--- config.mk ---
export PLATFORM = asap7
export DESIGN_NAME = tff_prog_timer
export DESIGN_NICKNAME = d
export VERILOG_FILES = /design/src/rtl/tff_prog_timer.sv
export SDC_FILE = /design/constraint.sdc
export NUM_CORES = 1
export LEC_CHECK = 0
export ABC_CLOCK_PERIOD_IN_PS = 740
export BUFFER_PORTS_ARGS = -buffer_cell BUFx2_ASAP7_75t_R
export CORE_MARGIN = 2
export CORE_UTILIZATION = 50
export CORNER = WC
export CTS_CLUSTER_SIZE = 25
export DETAILED_ROUTE_END_ITERATION = 6
export PLACE_DENSITY = 0.83
export SLEW_MARGIN = 10
export SYNTH_ARGS = -nofsm -noshare
export SYNTH_HDL_FRONTEND = slang
export SYNTH_SLANG_ARGS = --single-unit
--- constraint.sdc ---
# times in ps, capacitances in fF
create_clock -name clk -period 740 [get_ports clk]
set_clock_uncertainty 20 [all_clocks]
set_input_delay 111 -clock clk [delete_from_list [all_inputs] [get_ports clk]]
set_output_delay 111 -clock clk [all_outputs]
set_load 10 [all_outputs]
--- src/rtl/tff_prog_timer.sv ---
`default_nettype none
// +----------------------------------------------------------------------------+
// | tff_prog_timer: programmable down-counting timer, one-shot or periodic,    |
// | with stop and a one-cycle expire pulse. Optional prescaler: TIMER_PRESCALE_EN |
// | Rev 1.0                                                                    |
// +----------------------------------------------------------------------------+
module tff_prog_timer #(
  parameter int W       = 8,
  parameter int PRE_DIV = 4
) (
  input  logic         clk,
  input  logic         clr_b,
  input  logic         start,
  input  logic         stop,
  input  logic         periodic,
  input  logic [W-1:0] load_val,
  output logic [W-1:0] count,
  output logic         busy,
  output logic         expire
);

  typedef enum logic [0:0] {
    S_IDLE = 1'b0,
    S_RUN  = 1'b1
  } state_t;

  localparam logic [W-1:0] c_one = W'(1);

  state_t       r_state, w_state_nxt;
  logic [W-1:0] r_count, w_count_nxt;
  logic [W-1:0] r_reload, w_reload_nxt;
  logic         r_mode, w_mode_nxt;
  logic         r_expire, w_expire_nxt;
  logic         w_tick;

  if (W < 2 || PRE_DIV < 2) begin : g_param_check
    $error("tff_prog_timer: W and PRE_DIV must both be >= 2");
  end

`ifdef TIMER_PRESCALE_EN
  localparam int PW = $clog2(PRE_DIV);
  localparam logic [PW-1:0] c_presc_max = PW'(PRE_DIV - 1);

  logic [PW-1:0] r_presc;
  logic          w_clr_presc;

  // Any start or stop realigns the tick phase to the command.
  assign w_clr_presc = start || stop;

  always_ff @(posedge clk or negedge clr_b) begin
    if (!clr_b) begin
      r_presc <= '0;
    end else if (w_clr_presc || r_state != S_RUN || r_presc == c_presc_max) begin
      r_presc <= '0;
    end else begin
      r_presc <= r_presc + 1'b1;
    end
  end

  assign w_tick = (r_state == S_RUN) && (r_presc == c_presc_max);
`else
  assign w_tick = (r_state == S_RUN);
`endif

  always_ff @(posedge clk or negedge clr_b) begin
    if (!clr_b) begin
      r_state  <= S_IDLE;
      r_count  <= '0;
      r_reload <= '0;
      r_mode   <= 1'b0;
      r_expire <= 1'b0;
    end else begin
      r_state  <= w_state_nxt;
      r_count  <= w_count_nxt;
      r_reload <= w_reload_nxt;
      r_mode   <= w_mode_nxt;
      r_expire <= w_expire_nxt;
    end
  end

  always_comb begin
    w_state_nxt  = r_state;
    w_count_nxt  = r_count;
    w_reload_nxt = r_reload;
    w_mode_nxt   = r_mode;
    w_expire_nxt = 1'b0;
    case (r_state)
      S_IDLE: begin
        if (start && load_val != '0) begin
          w_count_nxt  = load_val;
          w_reload_nxt = load_val;
          w_mode_nxt   = periodic;
          w_state_nxt  = S_RUN;
        end
      end
      S_RUN: begin
        // Priority: stop (or a zero-length restart), then restart, then tick.
        if (stop || (start && load_val == '0)) begin
          w_count_nxt = '0;
          w_state_nxt = S_IDLE;
        end else if (start) begin
          w_count_nxt  = load_val;
          w_reload_nxt = load_val;
          w_mode_nxt   = periodic;
        end else if (w_tick) begin
          if (r_count == c_one) begin
            w_expire_nxt = 1'b1;
            if (r_mode) begin
              w_count_nxt = r_reload;
            end else begin
              w_count_nxt = '0;
              w_state_nxt = S_IDLE;
            end
          end else begin
            w_count_nxt = r_count - 1'b1;
          end
        end
      end
    endcase
  end

  assign count  = r_count;
  assign busy   = (r_state == S_RUN);
  assign expire = r_expire;

endmodule
`default_nettype wire

==> flow_summary.json, run 1 <==
{
  "ys_ff_latch": 19,
  "fp.dieArea_sq_um": 104,
  "seq_power_share_pct": 39.7,
  "synth.yosys.warnings": 1,
  "worst_slew_pin_slew_ps": 213,
  "io_pins": 23,
  "p_leak_nw": 175,
  "finalHoldViolCount": 0,
  "grt_pass1_wl_microns": 631,
  "fin_setup_tns_ps": 0,
  "setup_viol": 0,
  "crit_fanout": 18,
  "cts_sinks": 19,
  "dpl-instance-area_sq_um": 21.7,
  "critPathRequiredTime_ps": 609,
  "dr.pass1.iters": 3,
  "grt_start_max_net_pins": 20,
  "vias_per_cell": 6.80,
  "final_cell_mix": "25 x BUFx2, 22 x INVx1, 19 x DFFASRHQNx1, 19 x TIEHIx1, 12 x AO21x1",
  "crit_type": "reg2out",
  "hold_class": "in2async",
  "relSlewSlack_pct": 33.5,
  "reg2reg_from": "busy",
  "power_density_mw_per_mm2": 3360,
  "clk_path_buf_depth": 2,
  "drt-initial-drc-count": 29,
  "numCtsBuffers": 3,
  "yosysSeqAreaShare_pct": 37.3,
  "status": "finished, final reports clean",
  "clk_pin_slew_ps": 57,
  "die_h_microns": 10.2,
  "design_area_sq_um": 22.1,
  "rsz0062_at_grt": "no",
  "placed_cells": 214,
  "cts_tree": "built",
  "switching_power_uw": 31.4,
  "cp.arrival_ps": 387,
  "slew_violations": 0,
  "cts_resized": 0,
  "vias": 1483,
  "fin_cells": 218,
  "async_flop_share_pct": 100,
  "gp_congestion": 0.504,
  "finalCriticalPeriod_ps": 518,
  "utilization_pct": 60.4,
  "drc_errors": 0,
  "clock_latency_ps": 71,
  "core_region_area_sq_um": 36.6,
  "cts_setup_buffers": 0,
  "min_period_over_period_pct": 70.0,
  "layout_commonest_cell": "BUFx2",
  "power_frac_comb_pct": 39.4,
  "max_cap_violations": 0,
  "cts_htree_levels": 1,
  "synth_area_per_cell_sq_um": 0.137,
  "timing.rr.end": "r_reload[0]",
  "grt_pass1_vias": 1315,
  "fmax_mhz": 1930,
  "track_usage_pct": 4.76,
  "io_buffers": 22,
  "wl_per_cell_microns": 1.86,
  "crit_path_end_kind": "primary output",
  "insertedDiodeCount": 0,
  "drt-total-wl_microns": 406,
  "gr-total-overflow": 0,
  "syn_inst": 141,
  "root_buffer": "BUFx2",
  "fill_cells": 214,
  "p_int_uw": 42.6,
  "start_util_pct": 52.8,
  "ant_nets": 0,
  "row_count": 22,
  "layout.nets": 188,
  "hpwl_microns": 315,
  "fp.dieW_microns": 10.2,
  "area_growth_pct": 14.5,
  "p_clk_share_pct": 20.8,
  "start_kind": "flip-flop",
  "rr_worst_depth": 3,
  "ctsHoldBuffers": 0,
  "syn_area_sq_um": 19.3,
  "switching_share_pct": 42.3,
  "layout-drive-gt1-share_pct": 28.2,
  "synth-main-ff-cell": "DFFASRHQNx1",
  "hold_slack_ps": 24.6,
  "ir_drop_uv": 1190,
  "yosysUniqueCellTypes": 34,
  "r2r_slack_ps": 309
}
layer usage:
layer / up-vias / GRT usage, % / routed length, microns
M4: 16 / 2.27 / 52
M2: 810 / 9.68 / 136
M7: - / 0 / 0
M3: 111 / 9.81 / 202
M5: 0 / 1.35 / 15
M6: 0 / 0 / 0
M1: 546 / - / -
through the flow:
step / power [mW] / setup WS (ps)
floorplan: 0.0561 / 330
global placement: 0.0587 / 294
detailed placement: 0.0592 / 290
CTS: 0.0742 / 223
global route: 0.0762 / 207
finish: 0.0743 / 222
synth_stat cells (2+ instances only):
master / number / area [sq um]
AND2x2: 3 / 0.262
AND3x1: 5 / 0.437
AND4x1: 5 / 0.510
AO21x1: 12 / 1.05
AO221x1: 5 / 0.729
AO22x1: 6 / 0.787
AO32x1: 4 / 0.467
BUFx3: 6 / 0.525
BUFx6f: 3 / 0.437
DFFASRHQNx1: 19 / 7.20
INVx1: 22 / 0.962
NAND2x1: 7 / 0.612
NAND3x1: 2 / 0.321
NOR2x1: 8 / 0.700
OA21x2: 5 / 0.510
OA22x2: 4 / 0.583
OR2x2: 3 / 0.262
OR3x1: 4 / 0.350
OR4x1: 2 / 0.204
OR4x2: 2 / 0.233
power groups by stage:
stage          Clock (mW)  Combinational [mW]  Sequential [mW]
3_5_place_dp            0              0.0291           0.0301
5_1_grt            0.0161              0.0303           0.0298
6_report           0.0155              0.0293           0.0295
4_1_cts            0.0155              0.0292           0.0295
3_3_place_gp            0              0.0288           0.0299
2_1_floorplan           0              0.0289           0.0271
registers in the layout, indices dropped and copies added, names as in the netlist:
register / count
count: 8
r_reload: 8
busy: 1
expire: 1
r_mode: 1
layout make-up:
class	instances	area, sq um	area share [%]
multi-input combinational	87	9.74	44.1
sequential	19	7.20	32.6
timing repair buffer	22	1.60	7.26
tap	44	1.28	5.80
inverter	23	1.02	4.62
tie	19	0.831	3.76
clock buffer	4	0.423	1.91
worst max-delay path, stage by stage, from the launching register on:
cell and delay (ps):
DFFASRHQNx1 185, INVx1 58, BUFx2 71
cells by family (layout without fill, tap and decap cells):
group                  count (synthesis)  after routing  synth area share, %
AO/OA/AOI/OAI                         41             41                 25.8
buffers and inverters                 34             49                 12.0
flip-flops                            19             19                 37.3
other                                  1             19                0.227
AND/OR/NAND/NOR                       46             46                 24.6
how the worst max path moves through the flow:
stage / from / end / slack (ps) / cells after the start
CTS: busy / busy / 223 / 2
global route: busy / busy / 207 / 2
finish: busy / busy / 222 / 2
detailed placement: load_val[7] / r_reload[6] / 290 / 5
global placement: load_val[7] / r_reload[6] / 294 / 5
floorplan: load_val[3] / count[1] / 330 / 5
(Power assumes the default switching activity.)
==> run 2, diff against run 1 <==
ABC_CLOCK_PERIOD_IN_PS = 519   (was 740)
clock period = 519 ps   (was 740 ps; I/O delays follow)
==> run 2 against run 1 <==
  * Global-route usage is 0.11 points higher
  * Critical path type unchanged
  * Critical endpoint unchanged
  * Via count is 1.4% lower
  * Design area hardly changed
  * Critical path depth stayed put
  * Highest routed layer unchanged
  * Combinational power is 44% higher
  * Sequential power is 41% higher
  * Clock-buffer cell count stayed put
==> flow_summary.json, run 2 (synthesized netlist as in run 1, its figures left out) <==
{
  "cts_sinks": 19,
  "clock_latency_ps": 70,
  "hpwl_microns": 315,
  "ir_drop_uv": 1470,
  "grt_pass1_wl_microns": 652,
  "crit_fanout": 10,
  "io_pins": 23,
  "cts_htree_levels": 1,
  "cp.arrival_ps": 341,
  "m4_length_microns": 47,
  "die_h_microns": 10.2,
  "fp.dieArea_sq_um": 104,
  "dpl-instance-area_sq_um": 21.8,
  "m2_length_microns": 142,
  "placed_cells": 215,
  "gr-total-overflow": 0,
  "vias": 1462,
  "p_leak_nw": 174,
  "area_growth_pct": 14.6,
  "fp.dieW_microns": 10.2,
  "cts_resized": 0,
  "insertedDiodeCount": 0,
  "crit_buf_inv": 2,
  "setup_viol": 0,
  "root_buffer": "BUFx2",
  "track_usage_pct": 4.87,
  "status": "finished, final reports clean",
  "holdPathStages": 2,
  "final_cell_mix": "28 x BUFx2, 22 x INVx1, 19 x DFFASRHQNx1, 19 x TIEHIx1, 12 x AO21x1",
  "core_region_area_sq_um": 36.6,
  "start_util_pct": 52.8,
  "worst_slew_pin_slew_ps": 134,
  "rr_worst_depth": 4,
  "finalCriticalPeriod_ps": 439,
  "fill_cells": 219,
  "drt-initial-drc-count": 32,
  "busiest_layer": "M2",
  "cts_setup_buffers": 0,
  "drt-total-wl_microns": 398,
  "power_density_mw_per_mm2": 4540,
  "m3_usage_pct": 9.75,
  "slew_violations": 0,
  "row_count": 22,
  "numCtsBuffers": 3,
  "relSlewSlack_pct": 58.1,
  "fin_cells": 220,
  "clk_path_buf_depth": 2,
  "ant_nets": 0,
  "layout-drive-gt1-share_pct": 29.0,
  "hold_class": "in2reg",
  "layout.nets": 190,
  "gp_congestion": 0.494,
  "rsz0062_at_grt": "no",
  "crit_path_end_kind": "primary output",
  "finalHoldViolCount": 0,
  "critical_path_depth": 2,
  "fin_setup_tns_ps": 0,
  "start_kind": "flip-flop",
  "design_area_sq_um": 22.1,
  "critical_path.top_delay_family": "flip-flops",
  "clk_pin_slew_ps": 52,
  "cts_tree": "built",
  "slowest_stage": "DFFASRHQNx1",
  "use_m2_pct": 10.2,
  "layout_commonest_cell": "BUFx2",
  "globalRoutem4Util_pct": 2.15,
  "vias_per_cell": 6.65,
  "max_stage_delay_ps": 151,
  "max_cap_violations": 0,
  "fmax_mhz": 2280,
  "crit_chain": "INVx1, BUFx2",
  "io_buffers": 22,
  "dr.pass1.iters": 2,
  "drc_errors": 0,
  "critPathRequiredTime_ps": 421,
  "min_period_over_period_pct": 84.5,
  "crit_type": "reg2out",
  "wl_m3_microns": 192,
  "grt_start_max_net_pins": 20,
  "wl_per_cell_microns": 1.81,
  "grt_pass1_vias": 1378
}
[run 2: cell count changes in the layout (fill, tap and decap cells not counted), sizes merged]
cell,previous run,this run
BUF,26,28
[run 2: routing by layer]
metal	vias to the layer above	share of wire, %
M1	550	-
M2	799	36
M3	97	48
M4	16	12
M5	0	4.0
M6	0	0
M7	-	0
[run 2: stage by stage]
| step | hold slack, ps | worst slack [ps] | util [%] | total power, mW |
|---|---|---|---|---|
| after floorplan | 29.6 | 111 | - | 0.0798 |
| after global placement | 84.1 | 107 | 59.5 | 0.0838 |
| after detailed placement | 84.4 | 102 | 59.5 | 0.0844 |
| after CTS | 14.7 | 80.1 | 60.5 | 0.101 |
| after global routing | 10.1 | 67.4 | 60.5 | 0.104 |
| final | 15.1 | 80.4 | 60.5 | 0.100 |
[run 2: timing repair]
item,4_1_cts,5_1_grt
hold buffers,1,0
setup endpoints to repair,0,0
hold endpoints to repair,19,0
[run 2: area by class of cell]
class	count	area, sq um	area share (%)
tie	19	0.831	3.76
timing repair buffer	24	1.75	7.91
clock buffer	4	0.292	1.32
multi-input combinational	87	9.74	44.0
tap	44	1.28	5.80
inverter	23	1.02	4.61
sequential	19	7.20	32.6
[run 2: final timing paths]
path,start,end,slack [ps]
max,busy,busy,80
min,periodic,r_mode,15
max reg2reg,count[2],count[4],116
min reg2reg,r_reload[0],r_reload[0],89
max in group asynchronous,clr_b,r_reload[4],425
min in group asynchronous,clr_b,count[7],17
[run 2: power by group]
group | internal (mW) | switching [mW]
Combinational | 0.0160 | 0.0260
Sequential | 0.0339 | 0.00771
Clock | 0.00611 | 0.0105
[run 2: worst register-to-register path, stage by stage, from the launching register on]
cell and delay (ps):
DFFASRHQNx1 125, AND4x1 69, AND5x2 76, AO221x1 48, AND4x1 46
==> run 3, diff against run 2 <==
ABC_CLOCK_PERIOD_IN_PS = 415   (was 519)
clock period = 415 ps   (was 519 ps; I/O delays follow)
==> run 3 against run 2 <==
  * Register-to-register slack got worse by 87 ps
  * Non-clock buffer count rose by 14
  * Largest cell class unchanged
  * Clock power rose by 25%
  * Critical path depth rose by 1
  * Critical path type unchanged
  * Global-route usage rose by 0.23 points
  * Clock-buffer cell count did not move
  * Flip-flop and latch count did not move
  * Design area rose by 4.8%
==> flow_summary.json, run 3 (synthesized netlist as in run 1, its figures left out) <==
{
  "critPathRequiredTime_ps": 333,
  "relSlewSlack_pct": 59.7,
  "fp.dieArea_sq_um": 104,
  "root_buffer": "BUFx2",
  "area_growth_pct": 20.1,
  "min_period_over_period_pct": 97.0,
  "io_buffers": 22,
  "insertedDiodeCount": 0,
  "io_pins": 23,
  "drt-initial-drc-count": 32,
  "die_h_microns": 10.2,
  "wl_m3_microns": 229,
  "final_cell_mix": "39 x BUFx2, 22 x INVx1, 19 x DFFASRHQNx1, 19 x TIEHIx1, 12 x AO21x1",
  "crit_buf_inv": 3,
  "grt_pass1_vias": 1417,
  "gr-total-overflow": 0,
  "m2_length_microns": 140,
  "fp.dieW_microns": 10.2,
  "vias": 1554,
  "fmax_mhz": 2480,
  "layout-drive-gt1-share_pct": 34.2,
  "clk_path_buf_depth": 2,
  "rsz0062_at_grt": "no",
  "crit_path_end_kind": "primary output",
  "ir_drop_uv": 2200,
  "cts_htree_levels": 1,
  "critical_path_depth": 3,
  "worst_slew_pin_slew_ps": 129,
  "max_cap_violations": 0,
  "crit_top_cell": "BUFx2",
  "cts_tree": "built",
  "design_area_sq_um": 23.2,
  "cts_sinks": 19,
  "finalHoldViolCount": 0,
  "m4_length_microns": 49,
  "fill_cells": 210,
  "numCtsBuffers": 3,
  "routed.top_layer": "M5",
  "row_count": 22,
  "ant_nets": 0,
  "fin_setup_tns_ps": 0,
  "grt_pass1_wl_microns": 682,
  "finalCriticalPeriod_ps": 403,
  "hpwl_microns": 336,
  "layout_commonest_cell": "BUFx2",
  "max_stage_delay_ps": 103,
  "dr.pass1.iters": 5,
  "power_density_mw_per_mm2": 5620,
  "clock_latency_ps": 69,
  "vias_per_cell": 6.64,
  "grt_start_max_net_pins": 20,
  "rr_worst_depth": 5,
  "p_leak_nw": 189,
  "gp_congestion": 0.497,
  "start_util_pct": 52.8,
  "layout.nets": 204,
  "crit_fanout": 5,
  "drt-total-wl_microns": 432,
  "track_usage_pct": 5.11,
  "slew_violations": 0,
  "setup_viol": 0,
  "drc_errors": 0,
  "dpl-instance-area_sq_um": 22.3,
  "status": "finished, final reports clean",
  "start_kind": "flip-flop",
  "slowest_stage": "DFFASRHQNx1",
  "crit_type": "reg2out",
  "clk_pin_slew_ps": 52,
  "hold_class": "in2async",
  "cp.arrival_ps": 320,
  "wl_per_cell_microns": 1.85,
  "crit_chain": "BUFx2, INVx1, BUFx2",
  "critical_path.top_delay_family": "buffers and inverters",
  "power_uw": 130,
  "core_region_area_sq_um": 36.6
}
==> run 3: final cells by class <==
class                      instances  area (sq um)  area share [%]
clock buffer                       4         0.292            1.26
sequential                        19          7.20            31.1
timing repair buffer              38          2.81            12.1
tie                               19         0.831            3.58
inverter                          23          1.02            4.40
tap                               44          1.28            5.53
multi-input combinational         87          9.74            42.0
==> run 3: path summary, 6_finish.rpt <==
check,startpoint,to,slack [ps]
max,count[5],count[5],12
min in group clk,load_val[7],r_reload[7],6
max reg2reg,count[0],count[6],29
min,clr_b,count[6],2
max in group asynchronous,clr_b,r_reload[4],334
min reg2reg,r_reload[0],r_reload[0],89
==> run 3: routing by layer <==
metal / vias up / GRT usage, %
M7: - / 0
M5: 0 / 1.55
M6: 0 / 0
M3: 143 / 10.9
M1: 578 / -
M2: 815 / 10.5
M4: 18 / 1.67
==> run 3: timing repair <==
action,4_1_cts,5_1_grt
pin swaps,0,0
hold buffers,2,5
setup endpoints to repair,1,1
resized for setup,1,1
setup buffers,1,0
endpoints found under the hold margin,20,5
==> run 3: power by group <==
group	internal [mW]	leakage [nW]	switching [mW]	total [mW]
combinational	0.0232	140	0.0378	0.0612
sequential	0.0424	45.1	0.00571	0.0482
clock	0.00765	3.77	0.0132	0.0208
==> run 3: per-stage QoR <==
step	cells	utilization, %	setup slack, ps	hold slack (ps)
global route	234	63.4	0.165	1.58
floorplan	159	-	7.47	14.0
finish	234	63.4	12.5	2.49
detailed placement	222	60.9	11.8	69.4
CTS	229	62.4	4.18	1.78
global placement	222	60.9	18.6	68.5
==> run 3: worst register-to-register path, delay by kind of cell, from the launching register on <==
family | cells | stage delay, ps
simple gates | 2 | 95
compound gates | 2 | 77
buf+inv | 1 | 50
flops | 1 | 121
